<file path="src/rtl/mem_stage_pkg.sv">
// Shared definitions for the memory stage: write-back select codes,
// FSM state encoding and the default memory timeout.
package mem_stage_pkg;

  localparam logic [1:0] WB_ALU   = 2'b00;
  localparam logic [1:0] WB_MEM   = 2'b01;
  localparam logic [1:0] WB_SHIFT = 2'b10;
  localparam logic [1:0] WB_LINK  = 2'b11;

  localparam int DEFAULT_TIMEOUT = 15;
  localparam int WAIT_CNT_W      = 4;

  typedef enum logic {
    S_IDLE = 1'b0,
    S_WAIT = 1'b1
  } mem_state_e;

endpackage

</file>
<file path="src/rtl/wb_select_mux.sv">
// Combinational 4:1 x 16 write-back data selector.
module wb_select_mux
  import mem_stage_pkg::*;
(
  input  logic [1:0]  sel,
  input  logic [15:0] alu_data,
  input  logic [15:0] mem_data,
  input  logic [15:0] shift_data,
  input  logic [15:0] link_data,
  output logic [15:0] wb_data
);

  always_comb begin
    wb_data = alu_data;
    case (sel)
      WB_ALU:   wb_data = alu_data;
      WB_MEM:   wb_data = mem_data;
      WB_SHIFT: wb_data = shift_data;
      WB_LINK:  wb_data = link_data;
      default:  wb_data = alu_data;
    endcase
  end

endmodule

</file>
<file path="src/rtl/mem_access_unit.sv">
// MEM pipeline stage: issues data-memory requests, stalls the front of the
// pipeline while waiting for ack, and drives the MEM/WB register.
module mem_access_unit
  import mem_stage_pkg::*;
#(
  parameter int TIMEOUT = DEFAULT_TIMEOUT
) (
  input  logic        clk,
  input  logic        reset,
  input  logic        RegWrite_n,
  input  logic [15:0] link_pc_n,
  input  logic        mem_read_n,
  input  logic        mem_write_n,
  input  logic [1:0]  write_back_n,
  input  logic [15:0] ALU_output_n,
  input  logic [15:0] shift_output_n,
  input  logic [3:0]  write_address_n,
  input  logic [15:0] data_memory_write_n,
  output logic        dmem_req,
  output logic        dmem_we,
  output logic [15:0] dmem_addr,
  output logic [15:0] dmem_wdata,
  input  logic [15:0] dmem_rdata,
  input  logic        dmem_ack,
  output logic        stall,
  output logic        RegWrite_wb,
  output logic [3:0]  write_address_wb,
  output logic [15:0] write_data_wb,
  output logic        mem_err
);

  localparam logic [WAIT_CNT_W-1:0] CNT_LAST = WAIT_CNT_W'(TIMEOUT - 1);

  mem_state_e            state_reg, state_next;
  logic [WAIT_CNT_W-1:0] cnt_reg, cnt_next;
  logic [15:0]           addr_reg, addr_next;
  logic [15:0]           wdata_reg, wdata_next;
  logic [15:0]           shift_reg, shift_next;
  logic [15:0]           link_reg, link_next;
  logic                  we_reg, we_next;
  logic                  rd_reg, rd_next;
  logic                  regwrite_reg, regwrite_next;
  logic [3:0]            waddr_reg, waddr_next;
  logic [1:0]            wb_reg, wb_next;
  logic                  rw_wb_reg, rw_wb_next;
  logic [3:0]            waddr_wb_reg, waddr_wb_next;
  logic [15:0]           wdata_wb_reg, wdata_wb_next;
  logic                  mem_err_reg, mem_err_next;

  logic                  in_wait;
  logic [1:0]            mux_sel;
  logic [15:0]           mux_alu, mux_mem, mux_shift, mux_link, mux_out;

  // In WAIT the mux works on the latched instruction; in IDLE on the live one.
  assign in_wait   = (state_reg == S_WAIT);
  assign mux_sel   = in_wait ? wb_reg    : write_back_n;
  assign mux_alu   = in_wait ? addr_reg  : ALU_output_n;
  assign mux_shift = in_wait ? shift_reg : shift_output_n;
  assign mux_link  = in_wait ? link_reg  : link_pc_n;
  assign mux_mem   = (in_wait && rd_reg) ? dmem_rdata : 16'h0000;

  wb_select_mux u_wb_select_mux (
    .sel        (mux_sel),
    .alu_data   (mux_alu),
    .mem_data   (mux_mem),
    .shift_data (mux_shift),
    .link_data  (mux_link),
    .wb_data    (mux_out)
  );

  always_comb begin
    state_next    = state_reg;
    cnt_next      = cnt_reg;
    addr_next     = addr_reg;
    wdata_next    = wdata_reg;
    shift_next    = shift_reg;
    link_next     = link_reg;
    we_next       = we_reg;
    rd_next       = rd_reg;
    regwrite_next = regwrite_reg;
    waddr_next    = waddr_reg;
    wb_next       = wb_reg;
    rw_wb_next    = 1'b0;
    waddr_wb_next = waddr_wb_reg;
    wdata_wb_next = wdata_wb_reg;
    mem_err_next  = mem_err_reg;
    stall         = 1'b0;
    case (state_reg)
      S_IDLE: begin
        if (mem_read_n || mem_write_n) begin
          stall         = 1'b1;
          state_next    = S_WAIT;
          cnt_next      = '0;
          addr_next     = ALU_output_n;
          wdata_next    = data_memory_write_n;
          shift_next    = shift_output_n;
          link_next     = link_pc_n;
          we_next       = mem_write_n;
          rd_next       = mem_read_n & ~mem_write_n;
          regwrite_next = RegWrite_n;
          waddr_next    = write_address_n;
          wb_next       = write_back_n;
        end else begin
          rw_wb_next    = RegWrite_n;
          waddr_wb_next = write_address_n;
          wdata_wb_next = mux_out;
        end
      end
      S_WAIT: begin
        if (dmem_ack) begin
          state_next    = S_IDLE;
          rw_wb_next    = regwrite_reg;
          waddr_wb_next = waddr_reg;
          wdata_wb_next = mux_out;
        end else if (cnt_reg == CNT_LAST) begin
          // Counter would reach TIMEOUT this cycle: abandon the access.
          state_next   = S_IDLE;
          mem_err_next = 1'b1;
        end else begin
          stall    = 1'b1;
          cnt_next = cnt_reg + 1'b1;
        end
      end
      default: state_next = S_IDLE;
    endcase
  end

  always_ff @(posedge clk) begin
    if (reset) begin
      state_reg    <= S_IDLE;
      cnt_reg      <= '0;
      addr_reg     <= '0;
      wdata_reg    <= '0;
      shift_reg    <= '0;
      link_reg     <= '0;
      we_reg       <= 1'b0;
      rd_reg       <= 1'b0;
      regwrite_reg <= 1'b0;
      waddr_reg    <= '0;
      wb_reg       <= '0;
      rw_wb_reg    <= 1'b0;
      waddr_wb_reg <= '0;
      wdata_wb_reg <= '0;
      mem_err_reg  <= 1'b0;
    end else begin
      state_reg    <= state_next;
      cnt_reg      <= cnt_next;
      addr_reg     <= addr_next;
      wdata_reg    <= wdata_next;
      shift_reg    <= shift_next;
      link_reg     <= link_next;
      we_reg       <= we_next;
      rd_reg       <= rd_next;
      regwrite_reg <= regwrite_next;
      waddr_reg    <= waddr_next;
      wb_reg       <= wb_next;
      rw_wb_reg    <= rw_wb_next;
      waddr_wb_reg <= waddr_wb_next;
      wdata_wb_reg <= wdata_wb_next;
      mem_err_reg  <= mem_err_next;
    end
  end

  assign dmem_req         = in_wait;
  assign dmem_we          = in_wait & we_reg;
  assign dmem_addr        = addr_reg;
  assign dmem_wdata       = wdata_reg;
  assign RegWrite_wb      = rw_wb_reg;
  assign write_address_wb = waddr_wb_reg;
  assign write_data_wb    = wdata_wb_reg;
  assign mem_err          = mem_err_reg;

endmodule

</file>
<file path="config.mk">
export PLATFORM = ihp-sg13g2
export DESIGN_NAME = mem_access_unit
export DESIGN_NICKNAME = d
export VERILOG_FILES = /design/src/rtl/mem_stage_pkg.sv /design/src/rtl/wb_select_mux.sv /design/src/rtl/mem_access_unit.sv
export SDC_FILE = /design/constraint.sdc
export NUM_CORES = 1
export LEC_CHECK = 0
export BUFFER_PORTS_ARGS = -buffer_cell sg13g2_buf_1
export CORE_MARGIN = 20
export CORE_UTILIZATION = 43
export DETAILED_ROUTE_END_ITERATION = 8
export GPL_ROUTABILITY_DRIVEN = 0
export GPL_TIMING_DRIVEN = 1
export PLACE_DENSITY = 0.69
export SLEW_MARGIN = 20
export SYNTH_ARGS = -nofsm -noshare
export SYNTH_HDL_FRONTEND = slang
export SYNTH_SLANG_ARGS = --single-unit
</file>
<file path="constraint.sdc">
create_clock -name clk -period 1.5 [get_ports clk]
set_input_delay 0.225 -clock clk [delete_from_list [all_inputs] [get_ports clk]]
set_output_delay 0.225 -clock clk [all_outputs]
set_load 0.03 [all_outputs]
</file>
## Word-level counts from Yosys, hierarchy flattened

Cells that the tools add are included.

| storage, ports and cells | value |
|---|---|
| flip-flop bits (word level) | 100 |
| output and inout bits | 57 |

| cells by class | value |
|---|---|
| $add $sub $neg | 1 |
| equal/unequal tests | 9 |
| muxes and demuxes | 23 |
| bitwise operators | 5 |
| reductions and logical operators | 7 |

Operators by type and width:

| cell | number |
|---|---|
| $mux W16 | 6 |
| $pmux W16 S4 | 1 |
| $pmux W16 S2 | 1 |
| $mux W4 | 5 |
| $pmux W4 S2 | 2 |
| $ne A2 B2 Y1 const B | 5 |
| $reduce_and A3 Y1 | 2 |
| $mux W1 | 5 |
| $add A4 B1 Y4 const B | 1 |
| $eq A2 B2 Y1 const B | 2 |
| $eq A4 B4 Y1 const B | 1 |
| $pmux W1 S2 | 2 |
| $reduce_and A2 Y1 | 2 |
| $not A1 Y1 | 3 |
| $and A1 B1 Y1 | 2 |
| $eq A2 B1 Y1 const B | 1 |
| $logic_not A2 Y1 | 1 |
| $mux W2 | 1 |
| $logic_and A1 B1 Y1 | 1 |
| $logic_or A1 B1 Y1 | 1 |

## Logic depth before layout (Yosys ltp)

Gate-level depths: netlist of the first run.

| depth | value |
|---|---|
| word-level depth | 5 |
| depth in mapped cells | 8 |
| gate-level depth less buffers | 5 |

## By module

Synthesis of the first run repeated with hierarchy kept, for this count alone.

| second synthesis, totals | value |
|---|---|
| cells, all modules | 549 |
| area, all modules | 9716.1 um^2 |

By module, submodules not included:

| module | times used | cells an instance | area an instance (um^2) | seq. area each (um^2) |
|---|---|---|---|---|
| mem_access_unit | 1 | 529 | 8986.7 | 4898.9 |
| wb_select_mux | 1 | 20 | 729.4 | 0.0 |

## Worst setup path after synthesis of the first run

OpenSTA, ideal clock, no wires.

| timing | value |
|---|---|
| kind | reg-to-reg |
| start | register state_reg, in the netlist dmem_req |
| end | register wdata_wb_reg[10], in the netlist write_data_wb[10] |
| library setup time | 119 ps |
| arrival | 1082 ps |
| data required time | 1381 ps |
| setup slack | 299 ps |
| stages on the path, launching flop included | 8 |
| period minus slack after synthesis | 1201 ps |
| cells stage by stage | dfrbpq_1 -> buf_16 -> buf_4 -> buf_4 -> mux2_1 -> a22oi_1 -> a21oi_1 -> or2_1 |

| between the ends | value |
|---|---|
| cells in the longest elaborated chain, start to end | 5 |

Ends and longest elaborated chain:

| element | RTL line | text |
|---|---|---|
| start: declaration | mem_access_unit.sv:34 | `mem_state_e state_reg, state_next;` |
| start signal: assignment | mem_access_unit.sv:146 | `state_reg <= state_next;` |
| $mux W2 / $logic_and A1 B1 Y1 (equally long branches) | mem_access_unit.sv:56, mem_access_unit.sv:60 |  |
| $eq A2 B2 Y1, or another cell as far along | wb_select_mux.sv:15 | `case (sel)` |
| $pmux W16 S4 | wb_select_mux.sv:15 |  |
| $mux W16 (on tied branches) | mem_access_unit.sv:110, mem_access_unit.sv:90 |  |
| $pmux W16 S2 | mem_access_unit.sv:88 | `case (state_reg)` |
| end signal: assignment | mem_access_unit.sv:159 | `wdata_wb_reg <= wdata_wb_next;` |
| end: declaration | mem_access_unit.sv:47 | `logic [15:0] wdata_wb_reg, wdata_wb_next;` |

Several ways; a longest one is shown, not always the timed one. The select of a mux whose other input is x is not followed.
A chain may end at the register's enable or synchronous reset.

## Final worst setup path of the first run

| timing | value |
|---|---|
| start | register state_reg, in the netlist dmem_req |
| end | output stall |

| between the ends | value |
|---|---|
| cells in the longest elaborated chain, start to end | 2 |

Ends and longest elaborated chain:

| element | RTL line | text |
|---|---|---|
| $not A1 Y1 (no line) | n/a |  |
| $pmux W1 S2 * | mem_access_unit.sv:88 |  |
| end: declaration | mem_access_unit.sv:25 | `output logic stall,` |

Mark *: on every way between the ends. The rest lies on a longest branch, timed or not.

==> impl.org, run 1 <==
** Outcome
- The flow ran to the end, but the final reports show violations.
- The checks that failed: max-fanout violations.

** Route
- Metal4 wire length :: 701 µm
- Total DRC errors in the routed layout :: 0
- Across all layers, the routed design uses approximately 5.0k vias.
- In this run the remaining antenna-violating nets after routing total 0.
- The first routing iteration left approximately 270 violations.
- DRT Wirelength :: approximately 23000 µm
- Dividing the detail-routed wire length by the instance count gives 24.9 µm.
- Top routing layer in use :: Metal5
- The detailed router put a total of between 10000 and 15000 µm of wire on Metal2.
- The first TritonRoute pass finished after 4 iterations.
- Using the TritonRoute via totals, the vias-per-cell ratio works out to 5.40.
- Wire segments on Metal3 add up to between 10000 and 15000 µm in the final route.

** Clock network
- Total of hold buffers inserted after clock tree synthesis :: 0
- In this run the clock root is driven by a buf_8.
- CTS Buffer Depth :: 2
- TritonCTS built the clock tree.
- In this run, CTS created clock tree buffers numbering 17.
- Clock transition at the registers of the reported paths :: approximately 0.03 ns
- Number of sinks handled by clock tree synthesis :: 100
- For the worst-skew pair, the clock arrives at the later sink with an insertion delay of around 0.30 ns.
- The H-tree generated during clock tree synthesis spans 4 levels.

** Worst setup path
- The worst register-to-register path ends at write_data_wb[1].
- Broken down by cell family, the worst path's largest delay share belongs to buffers and inverters.
- The worst setup path is of the reg -> out kind.
- The number of buffers and inverters on the critical path is 4.
- Critical path required time :: around 1.3 ns
- Type of destination of the critical path :: output pin
- In this run the worst path has a maximum fanout of 8.
- Capturing element of the worst setup path :: stall
- Number of logic stages on the critical path including buffering :: 6
- Worst setup slack for register-to-register paths :: ~0.22 ns
- Delay of the slowest cell on the worst path :: between 0.2 and 0.3 ns
- Walking the worst path, the cells encountered are buf_8 > inv_16 > nor2_1 > a21oi_2 > inv_1 > buf_1.
- STA classifies the critical path startpoint as a register.
- In this run the worst setup path begins at dmem_req.
- The slowest stage of the critical path is the dfrbpq_1 cell.
- Worst R2R Path Depth :: 8
- R2R Path Start :: dmem_req
- For the worst setup path, the data arrival time is 1.17 ns.

** Place
- After detailed placement, the total cell area comes to approximately 12000 µm².
- Detailed placement finished with a half-perimeter wire length of ~19000 µm.
- IO buf count :: about 150

** Synth
- Of the total synthesized cell area, the portion taken by XOR and XNOR cells is 0.00148.
- In this run, synthesis produced a sequential element count of 100.
- Prevailing post-synth register cell :: dfrbpq_1
- The mapped netlist covers approximately 9800 µm².
- Measured against the total synthesized area, the mux share comes to 0.0611.
- Averaged over all synthesized cells, the footprint is around 16 µm².
- In this run, distinct cell masters in the synthesized netlist total 32.
- Simple-gate share of the synthesized area :: 0.202
- Largest family of logic cells by synthesized area :: simple AND/OR/NAND/NOR gates
- The fraction of the mapped netlist area in compound gates was 0.173.
- For this run, the number of Yosys warnings is 1.
- Gate count of the mapped netlist :: just over 600
- Of the synthesized area, sequential elements account for 0.500.

** Timing
- Based on the critical path, the design can be clocked at up to 0.715 GHz.
- Setup repair after global routing missed its margin :: no
- Max transition margin :: 0.887
- Between clock sinks in the finished design, the worst skew comes to around 0.0058 ns.
- Number of max-slew violations in the final report :: 0
- At the pin with the least slew margin, the transition time is 0.283 ns.
- Of the available clock period, the critical path in the final layout requires 0.932.
- For the final routed database, the setup TNS stands at 0 ns.
- Hold violation count in the final report :: 0
- Setup violations remaining at the end of the flow were counted as 0.
- Max-fanout violation count :: 1
- Min Tclk post-route :: 1.40 ns

** Floorplan
- Placeable core region :: 22200 µm²
- Die Span X :: roughly 190 µm
- Die Y :: between 150 and 200 µm
- Number of tap instances :: 0
- Floorplan row count :: 39
- Number of I/O pins :: ~150
- The die covers between 30000 and 40000 µm².
- Starting utilization of the core area :: 0.441

** GRT
- The number of antenna violations at the first check in global routing came to 0.
- The first global-routing pass estimated about 36000 µm of wire.
- The via count of the first global-routing pass came to about 5.2k.
- Largest net degree at the start of global routing :: 17
- Across every metal layer, demand over resource in global routing totals 0.0868.
- Grt total ovfl :: 0

** Cells and area
- Relative area change from synthesis to final layout :: 27.8%
- Antenna cells :: 0
- Of the cells placed in the final design, the portion with a size suffix greater than 1 is 0.0401.
- NumNets Final :: about 1.0k
- Final Cell Area :: around 13000 µm²

** Min path
- Hold Crit Depth :: 3
- Class of the most critical hold timing path :: in -> reg

** Run
- The tool flagged a number of max-cap violations equal to 0.

** Power and ir drop
- Worst voltage drop across the vdd grid :: between 0.03 and 0.04 V
- Static Leakage :: about 0.66 µW
- Power spread over the standard cell area amounts to between 500 and 600 nW/µm².
==> synthesized netlist by cell type (all sizes together), types with 3 or more instances <==
cell | count | share of area
nand2 | 149 | 0.11
dfrbpq | 100 | 0.50
a21oi | 93 | 0.087
buf | 50 | 0.056
o21ai | 50 | 0.046
mux2 | 33 | 0.061
nor2 | 33 | 0.025
a22oi | 30 | 0.033
or2 | 19 | 0.018
nand2b | 17 | 0.016
nor3 | 9 | 0.0091
and2 | 8 | 0.0074
inv | 6 | 0.0063
a21o | 3 | 0.0039
and3 | 3 | 0.0039
nand3 | 3 | 0.0028
nand4 | 3 | 0.0033
nor4 | 3 | 0.0044
==> area by class of cell <==
cell class / instances / area (µm²)
inverter: 6 / 61.7
clock inverter: 12 / 65.3
multi-input combinational: 461 / 4290
timing repair buffer: 227 / 1730
fill: 1275 / 9690
tie: 100 / 726
sequential: 100 / 4900
clock buffer: 17 / 749
==> worst min-delay path: cells and delay by family <==
family,cells,cell delay [ns]
AND/OR/NAND/NOR,1,0.03
AO/OA/AOI/OAI,1,0.05
buffers and inverters,1,0.05
==> cell usage in the layout (no fill, tap or decap) <==
cell type  instances
xor2_1             1
nand2b_1          17
a21oi_2            2
buf_1            214
tiehi            100
nor2_2             1
mux2_1            33
dfrbpq_1         100
nor4_2             1
nor2b_2            1
nor3_1             8
nand2_1          149
and3_1             3
and2_1             8
nor3_2             1
buf_8              5
nor2_1            32
inv_1             17
buf_16            16
nand3_1            3
inv_16             1
nand4_1            3
o21ai_1           50
a21oi_1           91
or2_1             19
nor4_1             2
a22oi_1           30
buf_2              8
buf_4              1
a21o_1             3
nor2b_1            1
a221oi_1           2
==> routing by layer <==
metal   track usage  vias to the layer above
Metal1            -                     2684
Metal2        0.216                     2198
Metal3        0.138                       99
Metal4      0.00210                        6
Metal5            0                        -
==> logic make-up after synthesis <==
kind of cell,count (synthesis)
mux,33
other cells,1
buf+inv,56
xor+xnor,1
flops,100
compound gates,178
simple gates,249
==> worst min-delay path by stage <==
| stage | to | slack (ns) | from |
|---|---|---|---|
| after global routing | dmem_wdata[11] | 0.07 | data_memory_write_n[11] |
| after CTS | dmem_wdata[11] | 0.06 | data_memory_write_n[11] |
| final | dmem_wdata[11] | 0.09 | data_memory_write_n[11] |
| after detailed placement | mem_err | 0.28 | mem_err |
| after global placement | mem_err | 0.27 | mem_err |
| after floorplan | regwrite_reg | 0.28 | regwrite_reg |
==> report_power, final <==
part | switching (µW) | internal, µW
clock | 812 | 1620
sequential | 100 | 3870
combinational | 539 | 318
==> through the flow <==
stage / hold WS (ns) / utilization / worst slack [ns] / total power, µW / instances
6_report: 0.0909 / 0.564 / 0.102 / 7260 / 923
5_1_grt: 0.0741 / 0.564 / 0.0232 / 7520 / 923
4_1_cts: 0.0632 / 0.564 / 0.0583 / 7310 / 923
3_5_place_dp: 0.278 / 0.527 / 0.189 / 4860 / 894
3_3_place_gp: 0.272 / 0.527 / 0.198 / 4850 / 894
2_1_floorplan: 0.277 / - / 0.299 / 4550 / 717
==> repair_timing <==
item,in CTS,in global routing
setup buffers,0,0
setup endpoints to repair,0,1
resized for setup,0,1
(Power assumes the default switching activity.)
==> run 2, diff against run 1 <==
--- a/config.mk
+++ b/config.mk
@@ -10,7 +10,7 @@
 export CORE_UTILIZATION = 43
 export DETAILED_ROUTE_END_ITERATION = 8
 export GPL_ROUTABILITY_DRIVEN = 0
-export GPL_TIMING_DRIVEN = 1
+export GPL_TIMING_DRIVEN = 0
 export PLACE_DENSITY = 0.69
 export SLEW_MARGIN = 20
 export SYNTH_ARGS = -nofsm -noshare
==> impl.org, run 2 (synthesized netlist as in run 1, its figures left out) <==
** Power and ir drop
- Clock network power share :: 0.331
- The design draws 7430 µW.
- Reg power frac :: 0.533
- Summed over all nets, the switching power comes to 1540 µW.
- Internal power comes to a little under 6000 µW.
- Static Leakage :: between 0.6 and 0.7 µW
- Worst voltage drop across the vdd grid :: roughly 0.013 V
- For this design the ratio of total power to cell area is 570 nW/µm².
- Switching share of total power :: 0.207
- Combinational share of power :: 0.136

** GRT
- The via count of the first global-routing pass is around 5.4k.
- GRT Util Overall :: 0.0995
- Largest net degree at the start of global routing :: 17
- First-pass GRT wire length :: about 40000 µm
- Initial antenna violation count :: 0
- The total overflow left after global routing is 0.

** Outcome
- The checks that failed: max-fanout violations.
- Run status :: complete, but fails checks

** Min path
- Class of the most critical hold timing path :: in -> reg
- Hold Startpoint :: data_memory_write_n[15]

** Clock network
- No sink is reached through more buffers than the 2 on the longest clock path.
- Number of sinks handled by clock tree synthesis :: 100
- At the later pin of the worst-skew pair, clock insertion delay measures approximately 0.31 ns.
- Hold repair after CTS inserted 0 buffers.
- CTS tree :: done
- CTS root buf :: buf_8
- The H-tree generated during clock tree synthesis spans 4 levels.
- Buffers inserted during clock tree synthesis total 17.
- Clock transition at the registers of the reported paths :: about 0.030 ns

** Cells and area
- The library cell used most frequently in the layout, excluding fill and tap cells, is buf_1.
- Utilization after layout :: 0.587
- Of the cells placed in the final design, the portion with a size suffix greater than 1 is 0.0762.
- NumNets Final :: 1027
- Antenna cells :: 0
- From synthesis to final layout, the design area changed by 32.9%.
- After filler insertion, the fill cell instance count of the layout stands at between 1k and 1.5k.
- Most frequent cells in the layout :: buf_1 (203), nand2_1 (149), tiehi (100), dfrbpq_1 (99), a21oi_1 (91)

** Route
- Drt wl/cell :: ~28 µm
- Total DRC errors in the routed layout :: 0
- Number of routed nets with antenna violations :: 0
- For this run, the detailed router's first-pass iteration total came to 4.
- Detailed-route via count :: 5260
- After detailed routing, the total wire length is about 27000 µm.
- In the routed layout, each cell is associated on average with a via count of around 5.6.
- In this run, the number of DRC markers left after iteration 0 of detailed routing was approximately 330.

** Timing
- Fin Setup TNS :: 0 ns
- Max transition margin :: 0.891
- Actual slew at the worst max-slew pin :: roughly 0.27 ns
- Final worst clock skew :: 0.0196 ns
- Number of max-slew violations in the final report :: 0
- The number of max-fanout violations in the final report was 1.
- Count of endpoints failing setup in the final report :: 0
- Min Tclk post-route :: approximately 1.4 ns
- The number of hold-slack violations in the final timing report came to 0.
- Max Fclk :: 0.699 GHz
- Post-route clock period utilization :: 0.953
- Setup slack on the critical path of the routed design comes to 0.0700 ns.

** Worst setup path
- Critical setup path kind :: reg -> reg
- The startpoint identified for the worst register-to-register timing path is dmem_req.
- Critical path arrival :: about 1.6 ns
- Of all nets on the critical path, the largest fanout is 8.
- Type of destination of the critical path :: register
- The worst setup path is launched from a register.
- In this run the worst setup path begins at dmem_req.
- Critical path required time :: ~1.7 ns

** Floorplan
- The total area inside the core boundary comes to roughly 22000 µm².
- Die Span X :: between 150 and 200 µm
- During tapcell insertion the tool placed 0 well taps.
- The initial utilization of the core area, before any placement, comes to 0.441.
- The die is 191 µm tall.
- Number of I/O pins :: between 100 and 150
- Row generation in the floorplan step produced 39 rows.
- The die covers roughly 36000 µm².

** Place
- Placement Setup Slack :: -0.390 ns
- In this run the tool buffered the top-level ports with between 100 and 150 buffer cells.
- The HPWL after detailed placement is about 22000 µm.

** Run
- Count of maximum capacitance violations :: 0
run 2: cell types whose count changed in the layout (fill, tap and decap cells not counted), sizes merged:
cell | previous run | this run
buf | 244 | 266
run 2: critical path: stages, from the launching register on:
cell      delay [ns]
dfrbpq_2        0.20
buf_16          0.08
buf_2           0.13
inv_16          0.05
nor4_2          0.20
buf_8           0.13
buf_1           0.19
a22oi_1         0.12
o21ai_1         0.12
or2_1           0.09
run 2: final cells by class:
type                            count  area [µm²]  share of cell area
Clock inverter                     12        65.3             0.00501
Clock buffer                       17         749              0.0575
Sequential cell                   100        4900               0.376
Buffer                             50         613              0.0470
Multi-Input combinational cell    461        4290               0.329
Inverter                            6        61.7             0.00473
Tie cell                          100         726              0.0557
Timing Repair Buffer              199        1630               0.125
run 2: what timing repair did:
item,4_1_cts,5_1_grt
pin swaps,0,3
endpoints found under the setup margin,78,61
gates resized for setup,28,9
setup buffers,2,7
run 2: per-stage QoR:
step                hold WS [ns]  instances  instance area [µm²]
finish                    0.0834        945                13000
global route              0.0555        945                13000
CTS                       0.0675        938                12900
detailed placement         0.280        907                11900
global placement           0.278        862                11600
floorplan                  0.277        717                10500
run 2: final timing paths:
check / to / slack [ns] / cells after the start
worst min-delay path: dmem_wdata[15] / 0.08 / 3
worst min register to register: mem_err / 0.28 / 2
worst max-delay path: write_data_wb[8] / 0.07 / 9
worst max register to register: write_data_wb[8] / 0.07 / 9
run 2: power groups by stage:
stage               registers, µW  clock network [µW]  logic [µW]
floorplan                    4080                   0         471
global placement             3980                   0         876
detailed placement           3990                   0         932
CTS                          3960                2490         985
global route                 3970                2600        1100
finish                       3960                2460        1010
run 2: metal layers:
layer   up-vias  global-route usage  wire [µm]
Metal1     2736                   -          -
Metal2     2370               0.243      13700
Metal3      147               0.160      12000
Metal4        7             0.00544       1090
Metal5        -                   0         88
==> run 3, diff against run 2 <==
--- a/config.mk
+++ b/config.mk
@@ -5,14 +5,14 @@
 export SDC_FILE = /design/constraint.sdc
 export NUM_CORES = 1
 export LEC_CHECK = 0
+export ABC_AREA = 1
 export BUFFER_PORTS_ARGS = -buffer_cell sg13g2_buf_1
 export CORE_MARGIN = 20
 export CORE_UTILIZATION = 43
 export DETAILED_ROUTE_END_ITERATION = 8
 export GPL_ROUTABILITY_DRIVEN = 0
 export GPL_TIMING_DRIVEN = 0
-export PLACE_DENSITY = 0.69
-export SLEW_MARGIN = 20
+export PLACE_DENSITY = 0.68
 export SYNTH_ARGS = -nofsm -noshare
 export SYNTH_HDL_FRONTEND = slang
 export SYNTH_SLANG_ARGS = --single-unit
==> impl.org, run 3 <==
** Timing
- Hold is met by 0.107 ns.
- The count of pins over their slew limit is 0.
- For this run, the top clock speed supported by timing is just over 0.7 GHz.
- Max transition margin :: 0.900
- Setup violations remaining at the end of the flow were counted as 0.
- Clock skew on the completed layout was measured at between 0.003 and 0.004 ns.
- The number of hold-slack violations in the final timing report is 0.
- Fin Setup TNS :: 0 ns
- At the pin with the least slew margin, the transition time is ~0.25 ns.
- For the finished layout, the period the worst path requires is about 1.4 ns.
- Of the available clock period, the critical path in the final layout requires 0.944.
- Max-fanout violation count :: 1
- Setup repair after global routing missed its margin :: no

** Worst setup path
- The slowest stage of the critical path is the dfrbpq_2 cell.
- Worst R2R Path Depth :: 14
- Type of destination of the critical path :: register
- The largest single stage delay on the critical path is between 0.2 and 0.25 ns.
- Critical path arrival :: around 1.6 ns
- Of all nets on the critical path, the largest fanout is 8.
- R2R Path Start :: dmem_req
- Worst path most repeated cell :: nand2_1
- Critical Path Start Type :: register
- Worst setup slack for register-to-register paths :: around 0.084 ns
- The critical path goes through buf_16 > buf_8 > nand2_1 > nand2_1 > buf_8 > buf_4 > buf_4 > buf_4 > nand3_1 > nand2_1 > nand2_1 > nand2_2 > nor2b_2 > nor2b_2.
- The endpoint identified for the worst register-to-register timing path is write_data_wb[5].
- The critical path is of the reg -> reg type.
- Critical path required time :: roughly 1.7 ns

** Route
- Metal4 wire length :: 1050 µm
- The pre-antenna-repair detailed-routing pass consisted of 4 iterations.
- Total DRC errors in the routed layout :: 0
- Number of design-rule violations left by the first detailed-router iteration :: 275
- In the detailed route, the total length drawn on Metal3 is 13400 µm.
- Once detail routing completed, the nets flagged for antenna violations numbered 0.
- Drt wl/cell :: ~26 µm
- Detailed routing inserted a total of between 5k and 6k vias.
- For this block, the routed nets add up to 28500 µm of wire.
- The detailed router put a total of approximately 14000 µm of wire on Metal2.
- Dividing the detail-routed via count by the number of cells gives between 5 and 6.

** Synth
- Gate count of the mapped netlist :: about 760
- Of the post-synthesis cell area, the dominant cell type holds 0.462.
- Register bit total from synthesis :: 100
- Share of synthesized area occupied by flip-flops and latches :: 0.462
- In the post-synthesis netlist, the biggest area contributors are dfrbpq_1 (46%), a21oi_1 (9.2%), nand2_1 (9.0%).
- For this run, the number of Yosys warnings is 1.
- The average instance in the mapped netlist occupies ~14 µm².
- The most used flip-flop cell after synthesis is dfrbpq_1.
- Count of different cell masters after synthesis :: 26
- The commonest cells after synthesis are nand2_1 (132), a21oi_1 (107), inv_1 (101).
- By instance count, the leading cell after synthesis is nand2_1.
- Summed over all instances, the cell type with the most area after synthesis is dfrbpq_1.
- Cell area after technology mapping :: 10600 µm²

** Floorplan
- During tapcell insertion the tool placed 0 well taps.
- Die Span X :: slightly below 200 µm
- Number of I/O pins :: ~150
- Die Y :: slightly below 200 µm
- Area of the die :: between 30000 and 40000 µm²
- Row generation in the floorplan step produced 40 rows.
- The initial utilization of the core area, before any placement, comes to 0.448.
- The region available for standard cell placement spans between 20000 and 25000 µm².

** GRT
- Entering global routing, the biggest net connects 17 pins.
- The number of antenna violations at the first check in global routing is 0.
- First-pass GRT wire length :: approximately 42000 µm
- For this run, the total global-route usage over all layers was measured as 0.0994.
- Grt total ovfl :: 0
- The via count of the first global-routing pass is 5906.

** Cells and area
- Most frequent cells in the layout :: buf_1 (196), nand2_1 (129), inv_1 (112), a21oi_1 (103), tiehi (100)
- Most frequent standard cell in the layout excluding fill and tap cells :: buf_1
- Layout filler cell count :: 1347
- Ratio of cells with drive above 1 in the final layout :: 0.150
- NumNets Final :: 1168
- Antenna cells :: 0
- Relative area change from synthesis to final layout :: 30.6%

** Power and ir drop
- Reg power frac :: 0.516
- In this run the power spent charging and discharging nets is between 1500 and 2000 µW.
- Of the total power, the clock network draws 0.316.
- Worst voltage drop across the vdd grid :: about 0.012 V
- Summing internal, switching and leakage power gives 7730 µW.
- Static Leakage :: approximately 0.7 µW
- Switching share of total power :: 0.224
- For this design the ratio of total power to cell area is about 560 nW/µm².
- Internal portion of total power :: roughly 6000 µW
- The share of total power dissipated in combinational logic is 0.168.

** Run
- The tool flagged a number of max-cap violations equal to 0.

** Min path
- The path with the worst hold slack has its endpoint at dmem_addr[12].
- The startpoint identified for the worst hold timing path is ALU_output_n[12].
- Hold Crit Depth :: 3
- The path class of the tightest hold or removal check is in -> reg.

** Clock network
- Number of sinks handled by clock tree synthesis :: 100
- In this run the deepest clock path goes through 2 buffers.
- TritonCTS built the clock tree.
- Clock insertion delay at the later pin of the skew report :: 0.30 ns
- Clock transition at the registers of the reported paths :: about 0.030 ns
- CTS root buf :: buf_8
- Total of hold buffers inserted after clock tree synthesis :: 0
- Inserted Clock Buffers :: 17
- H-tree levels :: 4

** Place
- In this run the tool buffered the top-level ports with ~150 buffer cells.
- Half-perimeter wire length of the detailed placement result :: between 20000 and 25000 µm

** Outcome
- The checks that failed: max-fanout violations.
- The flow ran to the end, but the final reports show violations.
-- run 3: changes by cell type after synthesis, sizes merged, moves of 15 or more --
cell | previous run | this run
o21ai | 50 | 83
inv | 6 | 105
mux2 | 33 | 0
nand2 | 149 | 168
a22oi | 30 | 0
nand2b | 17 | 2
nand3 | 3 | 67
nor2b | 2 | 35
or2 | 19 | 0
-- run 3: cells by family after synthesis --
family	share of synthesized area
compound gates	0.164
buf+inv	0.121
flops	0.462
other cells	0.000684
simple gates	0.252
-- run 3: layout make-up --
cell class              count  area, µm²  area share
flip-flops and latches    100       4900       0.354
multi-input cells         494       4450       0.321
repair buffers            203       1640       0.118
clock buffers              17        749      0.0541
plain buffers              55        731      0.0528
tie cells                 100        726      0.0524
inverters                 105        588      0.0425
clock inverters            12       65.3     0.00472
-- run 3: timing repair --
item / in CTS / in global routing
setup buffers: 3 / 0
pin swaps: 2 / 3
gates resized for setup: 29 / 25
endpoints found under the setup margin: 28 / 22
-- run 3: stage by stage --
step / util / setup slack [ns] / cells / cell area, µm²
after floorplan: - / 0.344 / 854 / 11300
after global placement: 0.524 / 0.215 / 1001 / 12400
after detailed placement: 0.540 / -0.348 / 1054 / 12800
after CTS: 0.581 / 0.00221 / 1086 / 13700
after global routing: 0.585 / 0.000799 / 1086 / 13800
final: 0.585 / 0.0840 / 1086 / 13800
-- run 3: worst max path at each step --
| stage | startpoint | endpoint | slack (ns) |
|---|---|---|---|
| after floorplan | dmem_req | write_data_wb[10] | 0.34 |
| after global placement | mem_write_n | write_data_wb[13] | 0.21 |
| after detailed placement | dmem_req | write_data_wb[14] | -0.35 |
| after CTS | dmem_req | write_data_wb[13] | 0.002 |
| after global routing | dmem_req | write_data_wb[6] | 0.0008 |
| final | dmem_req | write_data_wb[5] | 0.08 |
-- run 3: power groups by stage --
stage                     sequential [µW]  combinational (µW)  clock, µW
after CTS                            3990                1280       2470
final                                3990                1300       2440
after floorplan                      4120                 671          0
after detailed placement             4020                1240          0
after global routing                 4010                1430       2570
after global placement               4010                1160          0
-- run 3: layer usage --
metal | up-vias | part of all wire | global-route usage
Metal5 | - | 0.00025 | 0
Metal4 | 2 | 0.037 | 0
Metal3 | 138 | 0.47 | 0.166
Metal2 | 2545 | 0.49 | 0.239
Metal1 | 3053 | - | -
-- run 3: worst max-delay path, delay by kind of cell, from the launching register on --
kind | cells | cell delay (ns)
buffers and inverters | 6 | 0.57
and+or+nand+nor | 8 | 0.49
DFF | 1 | 0.23
